`src/rtl/load_complete_queue.sv`:
```
// rtl/load_complete_queue.sv - FIFO holding completed load results until the CDB accepts them
module load_complete_queue #(
    parameter int DEPTH = 4,
    parameter int TAG_W = 6
) (
    input  logic                       clk,
    input  logic                       rst,
    input  logic                       in_valid,
    input  logic                       in_from_lsq,
    input  logic [31:0]                in_data,
    input  logic [31:0]                in_pc,
    input  logic [TAG_W-1:0]           in_rob_idx,
    input  logic [TAG_W-1:0]           in_prd,
    output logic                       in_ready,
    input  logic                       flush,
    output logic                       cdb_req,
    input  logic                       cdb_grant,
    output logic [31:0]                cdb_data,
    output logic [31:0]                cdb_pc,
    output logic [TAG_W-1:0]           cdb_rob_idx,
    output logic [TAG_W-1:0]           cdb_prd,
    output logic                       cdb_wen,
    output logic                       cdb_from_lsq,
    output logic [$clog2(DEPTH):0]     count,
    output logic                       overflow
);

    localparam int PTR_W = $clog2(DEPTH);
    localparam int CNT_W = PTR_W + 1;
    localparam logic [CNT_W-1:0] FULL_CNT = CNT_W'(DEPTH);

    // Entry storage is never reset; outputs are masked by the empty check instead.
    logic [31:0]      mem_data   [DEPTH];
    logic [31:0]      mem_pc     [DEPTH];
    logic [TAG_W-1:0] mem_rob    [DEPTH];
    logic [TAG_W-1:0] mem_prd    [DEPTH];
    logic             mem_lsq    [DEPTH];

    logic [PTR_W-1:0] head;
    logic [PTR_W-1:0] tail;
    logic             not_empty;
    logic             pop_ok;
    logic             push;
    logic             pop;

    assign not_empty = (count != '0);
    assign pop_ok    = not_empty && cdb_grant;
    // A full queue can still take an entry when the head leaves in the same cycle.
    assign in_ready  = (count < FULL_CNT) || pop_ok;
    assign push      = in_valid && in_ready && !flush;
    assign pop       = pop_ok && !flush;

    // Present the head entry to the CDB, forced to zero when nothing is queued.
    always_comb begin
        cdb_req      = not_empty;
        cdb_data     = '0;
        cdb_pc       = '0;
        cdb_rob_idx  = '0;
        cdb_prd      = '0;
        cdb_from_lsq = 1'b0;
        if (not_empty) begin
            cdb_data     = mem_data[head];
            cdb_pc       = mem_pc[head];
            cdb_rob_idx  = mem_rob[head];
            cdb_prd      = mem_prd[head];
            cdb_from_lsq = mem_lsq[head];
        end
        // Physical register 0 is hardwired; the ROB still completes, but no RF write.
        cdb_wen = not_empty && (cdb_prd != '0);
    end

    // Write the incoming load result into the tail slot.
    always_ff @(posedge clk) begin
        if (push) begin
            mem_data[tail] <= in_data;
            mem_pc[tail]   <= in_pc;
            mem_rob[tail]  <= in_rob_idx;
            mem_prd[tail]  <= in_prd;
            mem_lsq[tail]  <= in_from_lsq;
        end
    end

    // Pointer, occupancy and sticky-overflow bookkeeping; flush wins over push/pop.
    always_ff @(posedge clk or posedge rst) begin
        if (rst) begin
            head     <= '0;
            tail     <= '0;
            count    <= '0;
            overflow <= 1'b0;
        end else if (flush) begin
            head  <= '0;
            tail  <= '0;
            count <= '0;
        end else begin
            if (in_valid && !in_ready) begin
                overflow <= 1'b1;
            end
            if (push) begin
                tail <= tail + PTR_W'(1);
            end
            if (pop) begin
                head <= head + PTR_W'(1);
            end
            case ({push, pop})
                2'b10:   count <= count + CNT_W'(1);
                2'b01:   count <= count - CNT_W'(1);
                default: count <= count;
            endcase
        end
    end

endmodule
```
`config.mk`:
```
export PLATFORM = asap7
export DESIGN_NAME = load_complete_queue
export DESIGN_NICKNAME = d
export VERILOG_FILES = /design/src/rtl/load_complete_queue.sv
export SDC_FILE = /design/constraint.sdc
export NUM_CORES = 1
export LEC_CHECK = 0
export ABC_AREA = 1
export BUFFER_PORTS_ARGS = -buffer_cell BUFx2_ASAP7_75t_R
export CAP_MARGIN = 20
export CORE_MARGIN = 2
export CORE_UTILIZATION = 40
export CORNER = TC
export CTS_CLUSTER_DIAMETER = 30
export DETAILED_ROUTE_END_ITERATION = 10
export GPL_ROUTABILITY_DRIVEN = 1
export RECOVER_POWER = 100
export SLEW_MARGIN = 20
export SYNTH_ARGS = -nofsm -noshare
export SYNTH_HDL_FRONTEND = slang
export SYNTH_SLANG_ARGS = --single-unit
```
`constraint.sdc`:
```
# times in ps, capacitances in fF
create_clock -name clk -period 288 [get_ports clk]
set_input_delay 43.2 -clock clk [delete_from_list [all_inputs] [get_ports clk]]
set_output_delay 43.2 -clock clk [all_outputs]
set_load 2 [all_outputs]
```
After elaboration in Yosys (flattened, before gate mapping). Memory sizes are Yosys's and may differ from the RTL's. Index checks and enable logic that the tools add are counted.

Equal/unequal tests: 2. Muxes and demuxes: 13. Reductions and logical operators: 15. $lt $le $gt $ge: 1. Bitwise logic cells: 1. Add/sub/neg operators: 4.

Operators by type and width (number): $mux W32 (2); $mux W6 (2); $mux W2 (4); $logic_and A1 B1 Y1 (6); $pmux W3 S2 (1); $reduce_bool A3 Y1 (2); $reduce_bool A6 Y1 (1); $add A2 B1 Y2 const B (2); $reduce_bool A2 Y1 (2); $add A3 B1 Y3 const B (1); $lt A3 B3 Y1 const B (1); $mux W1 (3); $mux W3 (1); $sub A3 B1 Y3 const B (1); $eq A2 B1 Y1 const B (1); $eq A2 B2 Y1 const B (1); $logic_not A1 Y1 (2); $reduce_and A2 Y1 (1); $logic_or A1 B1 Y1 (1); $not A1 Y1 (1).

Input bits: 82. Logic and storage cells: 45. Register bits: 8. Output and inout bits: 84. Memories kept: 5. RAM bits: 308.

Memory list: mem_data (depth 4, width 32, rd ports 1, clocked after memory_dff 0, write ports 1, RTL line 33) `logic [31:0] mem_data [DEPTH];`; mem_pc (depth 4, width 32, rd ports 1, clocked after memory_dff 0, write ports 1, RTL line 34) `logic [31:0] mem_pc [DEPTH];`; mem_prd (depth 4, width 6, rd ports 1, clocked after memory_dff 0, write ports 1, RTL line 36) `logic [TAG_W-1:0] mem_prd [DEPTH];`; mem_rob (depth 4, width 6, rd ports 1, clocked after memory_dff 0, write ports 1, RTL line 35) `logic [TAG_W-1:0] mem_rob [DEPTH];`; mem_lsq (depth 4, width 1, rd ports 1, clocked after memory_dff 0, write ports 1, RTL line 37) `logic mem_lsq [DEPTH];`.

Logic depth before layout (Yosys ltp). Gate-level depths: netlist of the first run.

Depth after elaboration: 8. Depth in mapped cells: 9.

Worst setup path before layout of the first run. No wires, ideal clock.

Kind: flip-flop to output port. From: register count[2]. To: output cdb_data[0]. Data required time: 244.8 ps. Arrival: 235.9 ps. Slack: 8.9 ps. Stages on the path, launching flop included: 6. Cells stage by stage: DFFASRHQNx1 INVx2 NOR2x1 BUFx3 BUFx2 AOI21x1.

Word-level cells in the longest chain between the ends: 2.

Ends and longest elaborated chain: start: declaration (RTL line 24) `output logic [$clog2(DEPTH):0] count,`; start signal: assignment (RTL line 105) `2'b10: count <= count + CNT_W'(1);`; start signal: assignment (RTL line 106) `2'b01: count <= count - CNT_W'(1);`; start signal: assignment (RTL line 107) `default: count <= count;`; $reduce_bool A3 Y1 (RTL line 46) `assign not_empty = (count != '0);`; $mux W32 (RTL line 61) `if (not_empty) begin`; end: declaration (RTL line 18) `output logic [31:0] cdb_data,`.

No other way between the ends.

Final worst setup path of the first run.
From: register head[0]. To: output cdb_pc[30].

Word-level cells in the longest chain between the ends: 2.

Ends and longest elaborated chain: start: declaration (RTL line 39) `logic [PTR_W-1:0] head;`; start signal: assignment (RTL line 102) `head <= head + PTR_W'(1);`; $mem_v2 Z4 W32; $mux W32 (RTL line 61); end: declaration (RTL line 19) `output logic [31:0] cdb_pc,`.

No other way between the ends.

==> results.md, run 1 <==
* Cell type with the largest total area after synthesis: DFFHQNx1
* Final-report hold violation count at 0
* Warnings, synthesis at 1
* Max Slew Vio Count at 0
* Die width at 27.4 um
* Fill count at around 2600
* Final min period at 375 ps
* Startpoint types: flop
* Vias post-DR at 15900
* Rows at between 80 and 90
* Worst-path clk slew at 17 ps
* M3 wire len at 2.57 mm
* Cell area after synthesis at 218 um2
* Top FF cell, synth: DFFHQNx1
* Wl on M2 at 2.17 mm
* Rel. slew slack at 4.51%
* Synth Register Bits at 316
* Highest clock rate at 2670 MHz
* Antenna-violating nets left at 0
* Initial DRC count at 312
* Leakage at 253 nW
* Synth area leaders: DFFHQNx1 (41%), AO21x1 (19%), NOR2x1 (7.1%), OAI21x1 (7.1%), NAND2x2 (4.8%)
* Violated checks: setup timing
* Drt via density at 7.27
* Hold/Removal Path Class: in2reg
* Die outline area at 749 um2
* Crit end category: output pin
* Max rail drop VDD at 6580 uV
* I/O Buffers at 165
* Power, Total at 6.85 mW
* Req. time, crit path at 245 ps
* First-pass GRT wire length at around 8.2 mm
* Layout Nets at 2092
* Core Region at 534 um2
* First drt pass iteration count at 4
* Slew @ Worst Pin at 306 ps
* Total wire length at 5.38 mm
* Worst-case clock skew at 8.63 ps
* I/O pin count at roughly 170
* Pin count of the biggest net entering global routing at 120
* Gr ovfl total at 0
* Max-Cap Viols at 0
* Setup Crit Path Kind: reg2out
* Layout area overhead at 21.7%
* CTS Buf Count at 19
* Top cell type's share of synthesized area at 41.1%
* Seq/Total Area, Yosys at 42.5%
* PwrDens at approximately 26000 nW/um2
* Gpl congestion at approximately 0.54
* Status: finished, violations left
* Total track usage at 8.31%
* Drt drc at 0
* Bufs on Longest Clock Path at 3
* # setup viols final at 261
* Clock Tree Root: BUFx8
* PnR worst setup slack at -86.7 ps
* Share of post-route cells with drive strength above 1 at 31.8%
* Instance count of the mapped netlist at 1647
* M4 WL post-DR at around 480 um
* CTS tree: built
* Sink Count at 316
* Data arrival, critical path at 331 ps
* Initial core utilization at 40.9%
* DPL Wire Length at about 3.3 mm
* Clk Latency, worst-skew pair at about 91 ps
* Period utilisation layout at 130%
* RSZ-0062 raised after global routing: yes
* Post-layout util at 49.7%
* ANT cells at 0
* Mean post-synth cell area at 0.133 um2
* Crit-path max FO at 11
* Netlist cell types at 27
* Die Y at 27.4 um
* WL per Instance at around 2.5 um
* Async SR Flop Fraction at 2.53%
* Vias in the first global route at 14500
* H-tree depth at 1
-- worst paths after layout --
kind / from / to / slack [ps] / cells after the start
max in group asynchronous: rst / count[2]$_DFFE_PP0P_ / 224 / 6
min: in_data[31] / mem_data[3][31]$_DFFE_PP_ / 4 / 5
min in group asynchronous: rst / head[1]$_DFFE_PP0P_ / 8 / 5
max: head[0]$_DFFE_PP0P_ / cdb_pc[30] / -87 / 7
min reg2reg: mem_pc[1][16]$_DFFE_PP_ / mem_pc[1][16]$_DFFE_PP_ / 51 / 1
max reg2reg: tail[1]$_DFFE_PP0P_ / mem_data[3][18]$_DFFE_PP_ / -28 / 3
-- cell usage in the layout (no fill, tap or decap), types with 2 or more instances in the layout --
cell	netlist	layout
BUFx4	1	4
NOR2x1	178	176
DFFHQNx1	308	308
TIEHIx1	1	8
BUFx3	38	115
BUFx5	0	2
OAI21x1	132	132
BUFx16f	0	16
INVx5	0	2
BUFx12f	8	35
BUFx10	0	5
DFFASRHQNx1	8	8
INVx8	0	3
BUFx8	0	3
INVx2	3	2
INVx3	1	4
BUFx6f	4	41
BUFx2	90	272
AO21x1	477	477
NAND2x2	72	71
AND2x2	48	48
NOR2x2	2	4
OR3x1	81	81
BUFx4f	2	11
INVx1	49	46
AOI21x1	84	84
NAND2x1	54	55
-- state kept, by name (all words and copies together) (netlist names) --
register and cells:
count 3, head 2, mem_data 128, mem_lsq 4
mem_pc 128, mem_prd 24, mem_rob 24, overflow 1
tail 2
-- metal layers --
| layer | share of wire [%] | track usage, % | up-vias |
|---|---|---|---|
| M1 | - | - | 6247 |
| M3 | 48 | 16.8 | 800 |
| M6 | 0.056 | 0 | 0 |
| M4 | 9.0 | 2.20 | 133 |
| M5 | 2.8 | 1.50 | 2 |
| M7 | 0 | 0 | - |
| M2 | 40 | 19.8 | 8746 |
-- synth_stat cells, drive strengths merged (8+ instances only) --
| cell | instances |
|---|---|
| BUF | 143 |
| INV | 53 |
| DFFHQN | 308 |
| OR3 | 81 |
| NAND2 | 126 |
| AOI21 | 84 |
| NOR2 | 180 |
| OAI21 | 132 |
| AND2 | 48 |
| DFFASRHQN | 8 |
| AO21 | 477 |
-- timing repair --
item                                    in CTS  in global routing
pin swaps                                   15                 29
gates resized for setup                    155                 39
setup buffers                               20                  8
hold buffers                               171                  0
hold endpoints to repair                   276                  0
gates cloned                                18                  5
endpoints found under the setup margin      80                120
-- power by group --
part / total, mW / switching, mW / internal (mW)
registers: 2.83 / 0.423 / 2.41
logic: 3.05 / 1.42 / 1.63
clock network: 0.973 / 0.468 / 0.505
total: 6.85 / 2.31 / 4.54
-- per-stage QoR --
step,worst slack [ps],area [um2],TNS [ps],std cells,hold slack [ps]
floorplan,8.92,219,0,1654,38.8
global placement,-4.02,234,-70.2,1937,50.4
detailed placement,-5.27,234,-99.9,1937,50.9
CTS,-83.1,264,-6089,2180,0.401
global route,-97.4,266,-10239,2192,0.503
finish,-86.7,266,-7563,2192,4.17
-- cells by family after synthesis --
kind of cell	synth area share, %
AOI/OAI and AO/OA	30.7
adders and majority gates	0.0935
buffers and inverters	7.00
other	0.0200
DFF	42.5
and+or+nand+nor	19.5
xor gates and xnor gates	0.147
-- final cells by class --
cell class	instances	area (um2)	share of cell area, %
clock inverter	4	0.423	0.159
multi-input combinational	1134	110	41.5
sequential	316	92.8	35.0
tie	8	0.350	0.132
timing repair buffer	475	46.9	17.7
timing repair inverter	2	0.233	0.0878
inverter	53	2.71	1.02
tap	170	4.96	1.87
clock buffer	30	6.98	2.63
-- worst max-delay path, stage by stage (launching register included) --
cell         delay, ps
DFFASRHQNx1         62
BUFx6f              30
BUFx12f             24
BUFx12f             28
AO21x1              23
AO21x1              25
AOI21x1             12
BUFx3               21
Power figures use the tool's default switching activity.
==> inputs of run 2 (changes only) <==
Settings changed: CORE_UTILIZATION 40 to 37, SLEW_MARGIN 20 to default.
==> results.md, run 2 (synthesis results as in run 1) <==
* Crit-path max FO at 19 (+8)
* Layout area overhead at 22.0%
* CTS tree: built
* Crit Reg-Reg Startpoint: count[2]$_DFFE_PP0P_
* Die outline area at 800 um2 (+6.9%)
* Largest regs: mem_data x128, mem_pc x128
* I/O pin count at 166 (unchanged)
* Worst-path clk slew at 18 ps (about the same)
* Drt drc at 0 (unchanged)
* Max-Cap Viols at 0 (unchanged)
* Status: finished, violations left
* Core Region at 581 um2 (+8.8%)
* First drt pass iteration count at 4 (unchanged)
* CTS Buf Count at 19 (unchanged)
* Vias post-DR at 15700 (-1.7%)
* H-tree depth at 1 (unchanged)
* Gpl congestion at 0.535 (-1.9%)
* Worst-case clock skew at 9.14 ps (+0.508 ps)
* Req. time, crit path at 245 ps (about the same)
* Violated checks: setup timing
* Total wire length at 5.26 mm (-2.3%)
* Rel. slew slack at 40.7% (+36 points)
* Period utilisation layout at 127% (-2.7 points)
* First-pass GRT wire length at 7.90 mm (-3.3%)
* Rows at 89 (+4.7%)
* Die Y at 28.3 um (+3.4%)
* PwrDens at 25400 nW/um2 (-1.7%)
* Bufs on Longest Clock Path at 3 (unchanged)
* Vias in the first global route at 14300 (-1.2%)
* Max rail drop VDD at 7370 uV (+12%)
* Gr ovfl total at 0 (unchanged)
* Max Slew Vio Count at 0 (unchanged)
* Clock Tree Root: BUFx8
* Final min period at 367 ps (-7.91 ps)
* Die width at 28.3 um (+3.4%)
* Pin count of the biggest net entering global routing at 113 (-5.8%)
* I/O Buffers at 165 (unchanged)
* PnR worst setup slack at -78.7 ps (+7.91 ps)
* Fin area at 266 um2 (+0.30%)
* Drt via density at 7.10 (-2.3%)
* Hold Crit Depth at 4 (-1)
* Slew @ Worst Pin at 190 ps (-116 ps)
* Startpoint types: flop
* Clk Latency, worst-skew pair at 88 ps (-3 ps)
* Final-report hold violation count at 0 (unchanged)
* Worst Min Path Start: in_pc[17]
* Hold Path End: mem_pc[1][17]$_DFFE_PP_
* Hold/Removal Path Class: in2reg
* Commonest non-fill, non-tap cells in the layout: AO21x1 (477), BUFx2 (309), DFFHQNx1 (308)
* Dpl cell area at 234 um2 (-0.11%)
* DPL Wire Length at 3.29 mm (-0.31%)
* Share of post-route cells with drive strength above 1 at 32.6% (+0.71 points)
* FF-to-FF End: mem_pc[0][20]$_DFFE_PP_
* Setup Crit Path Kind: reg2out
* Sink Count at 316 (unchanged)
* WL per Instance at 2.38 um (-2.9%)
* Crit end category: output pin
* Total track usage at 7.55% (-0.76 points)
* Leakage at 253 nW (about the same)
* Initial DRC count at 360 (+15%)
* Reg2Reg Depth at 8 (+5)
* Power, Total at 6.76 mW (-1.4%)
* RSZ-0062 raised after global routing: yes
* Highest clock rate at 2730 MHz (+2.2%)
* Flop2flop setup slack at -2 ps (+26 ps)
* Data arrival, critical path at 324 ps (-8 ps)
* # setup viols final at 83 (-68%)
* Layout Nets at 2100 (+0.38%)
* Commonest non-fill, non-tap cell in the layout: AO21x1
* Initial core utilization at 37.6% (-3.3 points)
* Antenna-violating nets left at 0 (unchanged)
* ANT cells at 0 (unchanged)
==> run 2: cell count changes in the layout (fill, tap and decap cells not counted), moves of 3 or more <==
cell	change
NAND2x2	+4
BUFx2	+37
BUFx4f	-3
NOR2x1	-6
BUFx6f	+5
BUFx3	-24
BUFx12f	-3
NOR2x2	+6
NAND2x1	-4
==> run 2: final cells by class <==
| cell class | count | area (um2) |
|---|---|---|
| well taps | 178 | 5.19 |
| multi-input cells | 1134 | 111 |
| clock inverters | 1 | 0.0729 |
| flip-flops and latches | 316 | 92.8 |
| tie cells | 8 | 0.350 |
| inverters | 53 | 2.58 |
| clock buffers | 30 | 6.85 |
| repair buffers | 485 | 47.6 |
| fillers | 2845 | 315 |
==> run 2: worst max path at each step <==
stage	from	endpoint	slack (ps)	cells after the start
after global placement	head[0]$_DFFE_PP0P_	cdb_rob_idx[4]	-1	6
after CTS	head[1]$_DFFE_PP0P_	cdb_pc[26]	-80	7
after global routing	head[0]$_DFFE_PP0P_	cdb_wen	-94	9
final	head[1]$_DFFE_PP0P_	cdb_data[2]	-79	7
after detailed placement	head[0]$_DFFE_PP0P_	cdb_pc[20]	-0.7	6
after floorplan	count[2]$_DFFE_PP0P_	cdb_data[0]	9	5
==> run 2: critical path: stages, from the launching register on <==
cell and delay [ps]:
DFFASRHQNx1 64, BUFx6f 27, INVx4 16, BUFx12f 22, AO21x1 30, AO21x1 24
AOI21x1 11, BUFx2 23
==> run 2: power breakdown <==
| group | leakage (nW) | switching, mW | internal (mW) | total (mW) |
|---|---|---|---|---|
| Sequential | 71.3 | 0.426 | 2.41 | 2.83 |
| Clock | 10.4 | 0.447 | 0.486 | 0.933 |
| Combinational | 171 | 1.41 | 1.58 | 2.99 |
==> run 2: layer usage <==
layer | wire [um] | vias up | GRT usage (%)
M6 | 0 | 0 | 0
M7 | 0 | - | 0
M1 | - | 6260 | -
M5 | 143 | 0 | 1.23
M2 | 2150 | 8574 | 17.8
M3 | 2540 | 710 | 15.5
M4 | 422 | 113 | 1.99
==> run 2: metrics by stage <==
stage / hold WS, ps / setup WS, ps / setup TNS, ps / utilization (%) / cells
after floorplan: 38.8 / 8.92 / 0 / - / 1654
after global placement: 50.2 / -1.44 / -1.44 / 40.3 / 1940
after detailed placement: 50.8 / -0.657 / -1.25 / 40.3 / 1940
after CTS: 0.226 / -79.8 / -5895 / 44.7 / 2175
after global routing: 0.701 / -94.1 / -6950 / 45.8 / 2205
final: 3.96 / -78.7 / -5616 / 45.8 / 2205
==> run 2: what timing repair did <==
item / 4_1_cts / 5_1_grt
endpoints found under the setup margin: 89 / 197
hold endpoints to repair: 275 / 5
gates cloned: 5 / 11
pin swaps: 10 / 31
setup buffers: 15 / 16
gates resized for setup: 93 / 79
hold buffers: 184 / 3
==> inputs of run 3 (changes only) <==
Settings changed: CELL_PAD_IN_SITES_DETAIL_PLACEMENT from default to 0, CELL_PAD_IN_SITES_GLOBAL_PLACEMENT from default to 1, PLACE_DENSITY_LB_ADDON from default to 0.1.
==> results.md, run 3 (synthesis results as in run 1) <==
* Multi-input gate area at 110 um2 (-0.53%)
* Crit Reg-Reg Startpoint: count[2]$_DFFE_PP0P_
* Period utilisation layout at 130% (+3.1 points)
* Drt via density at 7.15 (+0.67%)
* Top delay family on crit path: buffers and inverters
* Gr ovfl total at 0 (unchanged)
* ANT cells at 0 (unchanged)
* H-tree depth at 1 (unchanged)
* Largest regs: mem_data x128, mem_pc x128
* Bufs on Longest Clock Path at 3 (unchanged)
* Worst-case clock skew at 8.17 ps (-0.973 ps)
* First drt pass iteration count at 4 (unchanged)
* Die outline area at 800 um2 (unchanged)
* Pin count of the biggest net entering global routing at 92 (-19%)
* PnR worst setup slack at -87.7 ps (-8.96 ps)
* Rows at 89 (unchanged)
* Worst path depth at 9 (+2)
* FF-to-FF End: mem_data[3][15]$_DFFE_PP_
* CTS Buf Count at 20 (+1)
* Commonest non-fill, non-tap cell in the layout: AO21x1
* DPL Wire Length at 3.33 mm (+1.2%)
* Vias in the first global route at 14300 (-0.15%)
* Slew @ Worst Pin at 197 ps (+7.46 ps)
* Worst-path clk slew at 17 ps (about the same)
* Share of post-route cells with drive strength above 1 at 33.0% (+0.42 points)
* Max incr delay on CP at 66 ps (+2 ps)
* Final TNS setup at -9726 ps (-4109 ps)
* Drt drc at 0 (unchanged)
* Crit end category: output pin
* I/O pin count at 166 (unchanged)
* Clk Latency, worst-skew pair at 90 ps (+2 ps)
* # setup viols final at 255 (+210%)
* Crit path to: cdb_prd[1]
* CP max stage cell: DFFASRHQNx1
* Fin area at 275 um2 (+3.2%)
* Highest clock rate at 2660 MHz (-2.4%)
* Sink Count at 316 (unchanged)
* Dpl cell area at 234 um2 (+0.16%)
* Crit path cell chain: BUFx3 -> INVx6 -> BUFx12f -> NOR2x1 -> OAI21x1 -> AOI21x1 -> BUFx3 -> BUFx3 -> BUFx2
* Setup Crit Path Kind: reg2out
* I/O Buffers at 165 (unchanged)
* Rel. slew slack at 38.4% (-2.3 points)
* Crit-path max FO at 10 (-9)
* Clock Tree Root: BUFx8
* Layout Nets at 2125 (+1.2%)
* First-pass GRT wire length at 8.33 mm (+5.4%)
* Max rail drop VDD at 5870 uV (-20%)
* Flop2flop setup slack at -39 ps (-37 ps)
* CTS tree: built
* Initial DRC count at 276 (-23%)
* Total wire length at 5.76 mm (+9.5%)
* Crit-path most repeated cell: BUFx3
* Crit path launch: head[0]$_DFFE_PP0P_
* Final min period at 376 ps (+8.96 ps)
* Die Y at 28.3 um (unchanged)
* Vias post-DR at 16000 (+2.0%)
* Worst slack, placed at -7.86 ps (-7.20 ps)
* PwrDens at 25900 nW/um2 (+2.2%)
* Data arrival, critical path at 333 ps (+9 ps)
* Req. time, crit path at 245 ps (about the same)
* Sequential standard cell area at 92.8 um2 (unchanged)
* Gpl congestion at 0.555 (+3.9%)
* Hold/Removal Path Class: in2reg
* RSZ-0062 raised after global routing: yes
* Total track usage at 8.11% (+0.56 points)
* Max-Cap Viols at 0 (unchanged)
* WHS at 5.10 ps (+1.14 ps)
* WL per Instance at 2.58 um (+8.1%)
* Antenna-violating nets left at 0 (unchanged)
* Fill count at 2950 (+3.7%)
* Violated checks: setup timing
* Initial core utilization at 37.6% (unchanged)
* Reg2Reg Depth at 11 (+3)
* Post-layout util at 47.3% (+1.5 points)
* Layout area overhead at 26.0%
* Leakage at 273 nW (+7.8%)
* Status: finished, violations left
* Commonest non-fill, non-tap cells in the layout: AO21x1 (477), DFFHQNx1 (308), BUFx2 (276)
* Final-report hold violation count at 0 (unchanged)
* Core Region at 581 um2 (unchanged)
* Startpoint types: flop
* Die width at 28.3 um (unchanged)
* Max Slew Vio Count at 0 (unchanged)
* Buffers & Inverters on Critical Path at 6 (+2)
-- run 3: cell count changes in the layout (fill, tap and decap cells not counted), moves of 5 or more --
| cell | delta |
|---|---|
| NOR2x1 | +7 |
| BUFx3 | +24 |
| NOR2x2 | -7 |
| BUFx6f | +5 |
| BUFx12f | +21 |
| BUFx2 | -33 |
-- run 3: worst min path at each step --
stage	to	start	slack, ps	cells after the start
final	mem_data[3][28]$_DFFE_PP_	in_data[28]	5	5
after global placement	mem_pc[1][30]$_DFFE_PP_	mem_pc[1][30]$_DFFE_PP_	50	1
after CTS	mem_data[3][28]$_DFFE_PP_	in_data[28]	0.06	5
after floorplan	count[0]$_DFFE_PP0P_	rst	39	1
after global routing	mem_data[3][28]$_DFFE_PP_	in_data[28]	0.3	5
after detailed placement	mem_pc[1][1]$_DFFE_PP_	mem_pc[1][1]$_DFFE_PP_	51	1
-- run 3: routing by layer --
metal | vias to the layer above | global-route usage (%) | wire length [um]
M1 | 6315 | - | -
M2 | 8837 | 19.3 | 2410
M3 | 669 | 16.5 | 2770
M4 | 148 | 1.86 | 405
M5 | 0 | 1.58 | 169
M6 | 0 | 0 | 0
M7 | - | 0 | 0
-- run 3: layout make-up --
class	count	area share [%]
Clock buffer	34	3.12
Clock inverter	2	0.0530
Inverter	53	0.954
Multi-Input combinational cell	1134	40.1
Sequential cell	316	33.8
Tap cell	178	1.89
Tie cell	8	0.127
Timing Repair Buffer	509	20.0
-- run 3: tightest hold or removal path, stage by stage --
cell,delay (ps)
BUFx2,15
BUFx2,19
INVx1,8
OR3x1,16
NAND2x1,8
-- run 3: through the flow --
stage               total power [mW]  std cells
floorplan                       4.90       1654
global placement                5.56       1943
detailed placement              5.57       1943
CTS                             6.98       2189
global route                    7.38       2234
finish                          7.13       2234
-- run 3: power breakdown --
part           internal [mW]  leakage (nW)  switching, mW
Combinational           1.75           188           1.45
Clock                  0.619          13.3          0.480
Sequential              2.41          71.3          0.419
-- run 3: timing repair --
| item | in CTS | in global routing |
|---|---|---|
| pin swaps | 52 | 47 |
| resized for setup | 107 | 137 |
| setup buffers | 20 | 29 |
| endpoints found under the hold margin | 275 | 1 |
| setup endpoints to repair | 80 | 170 |
| hold buffers | 177 | 1 |
| gates cloned | 13 | 18 |
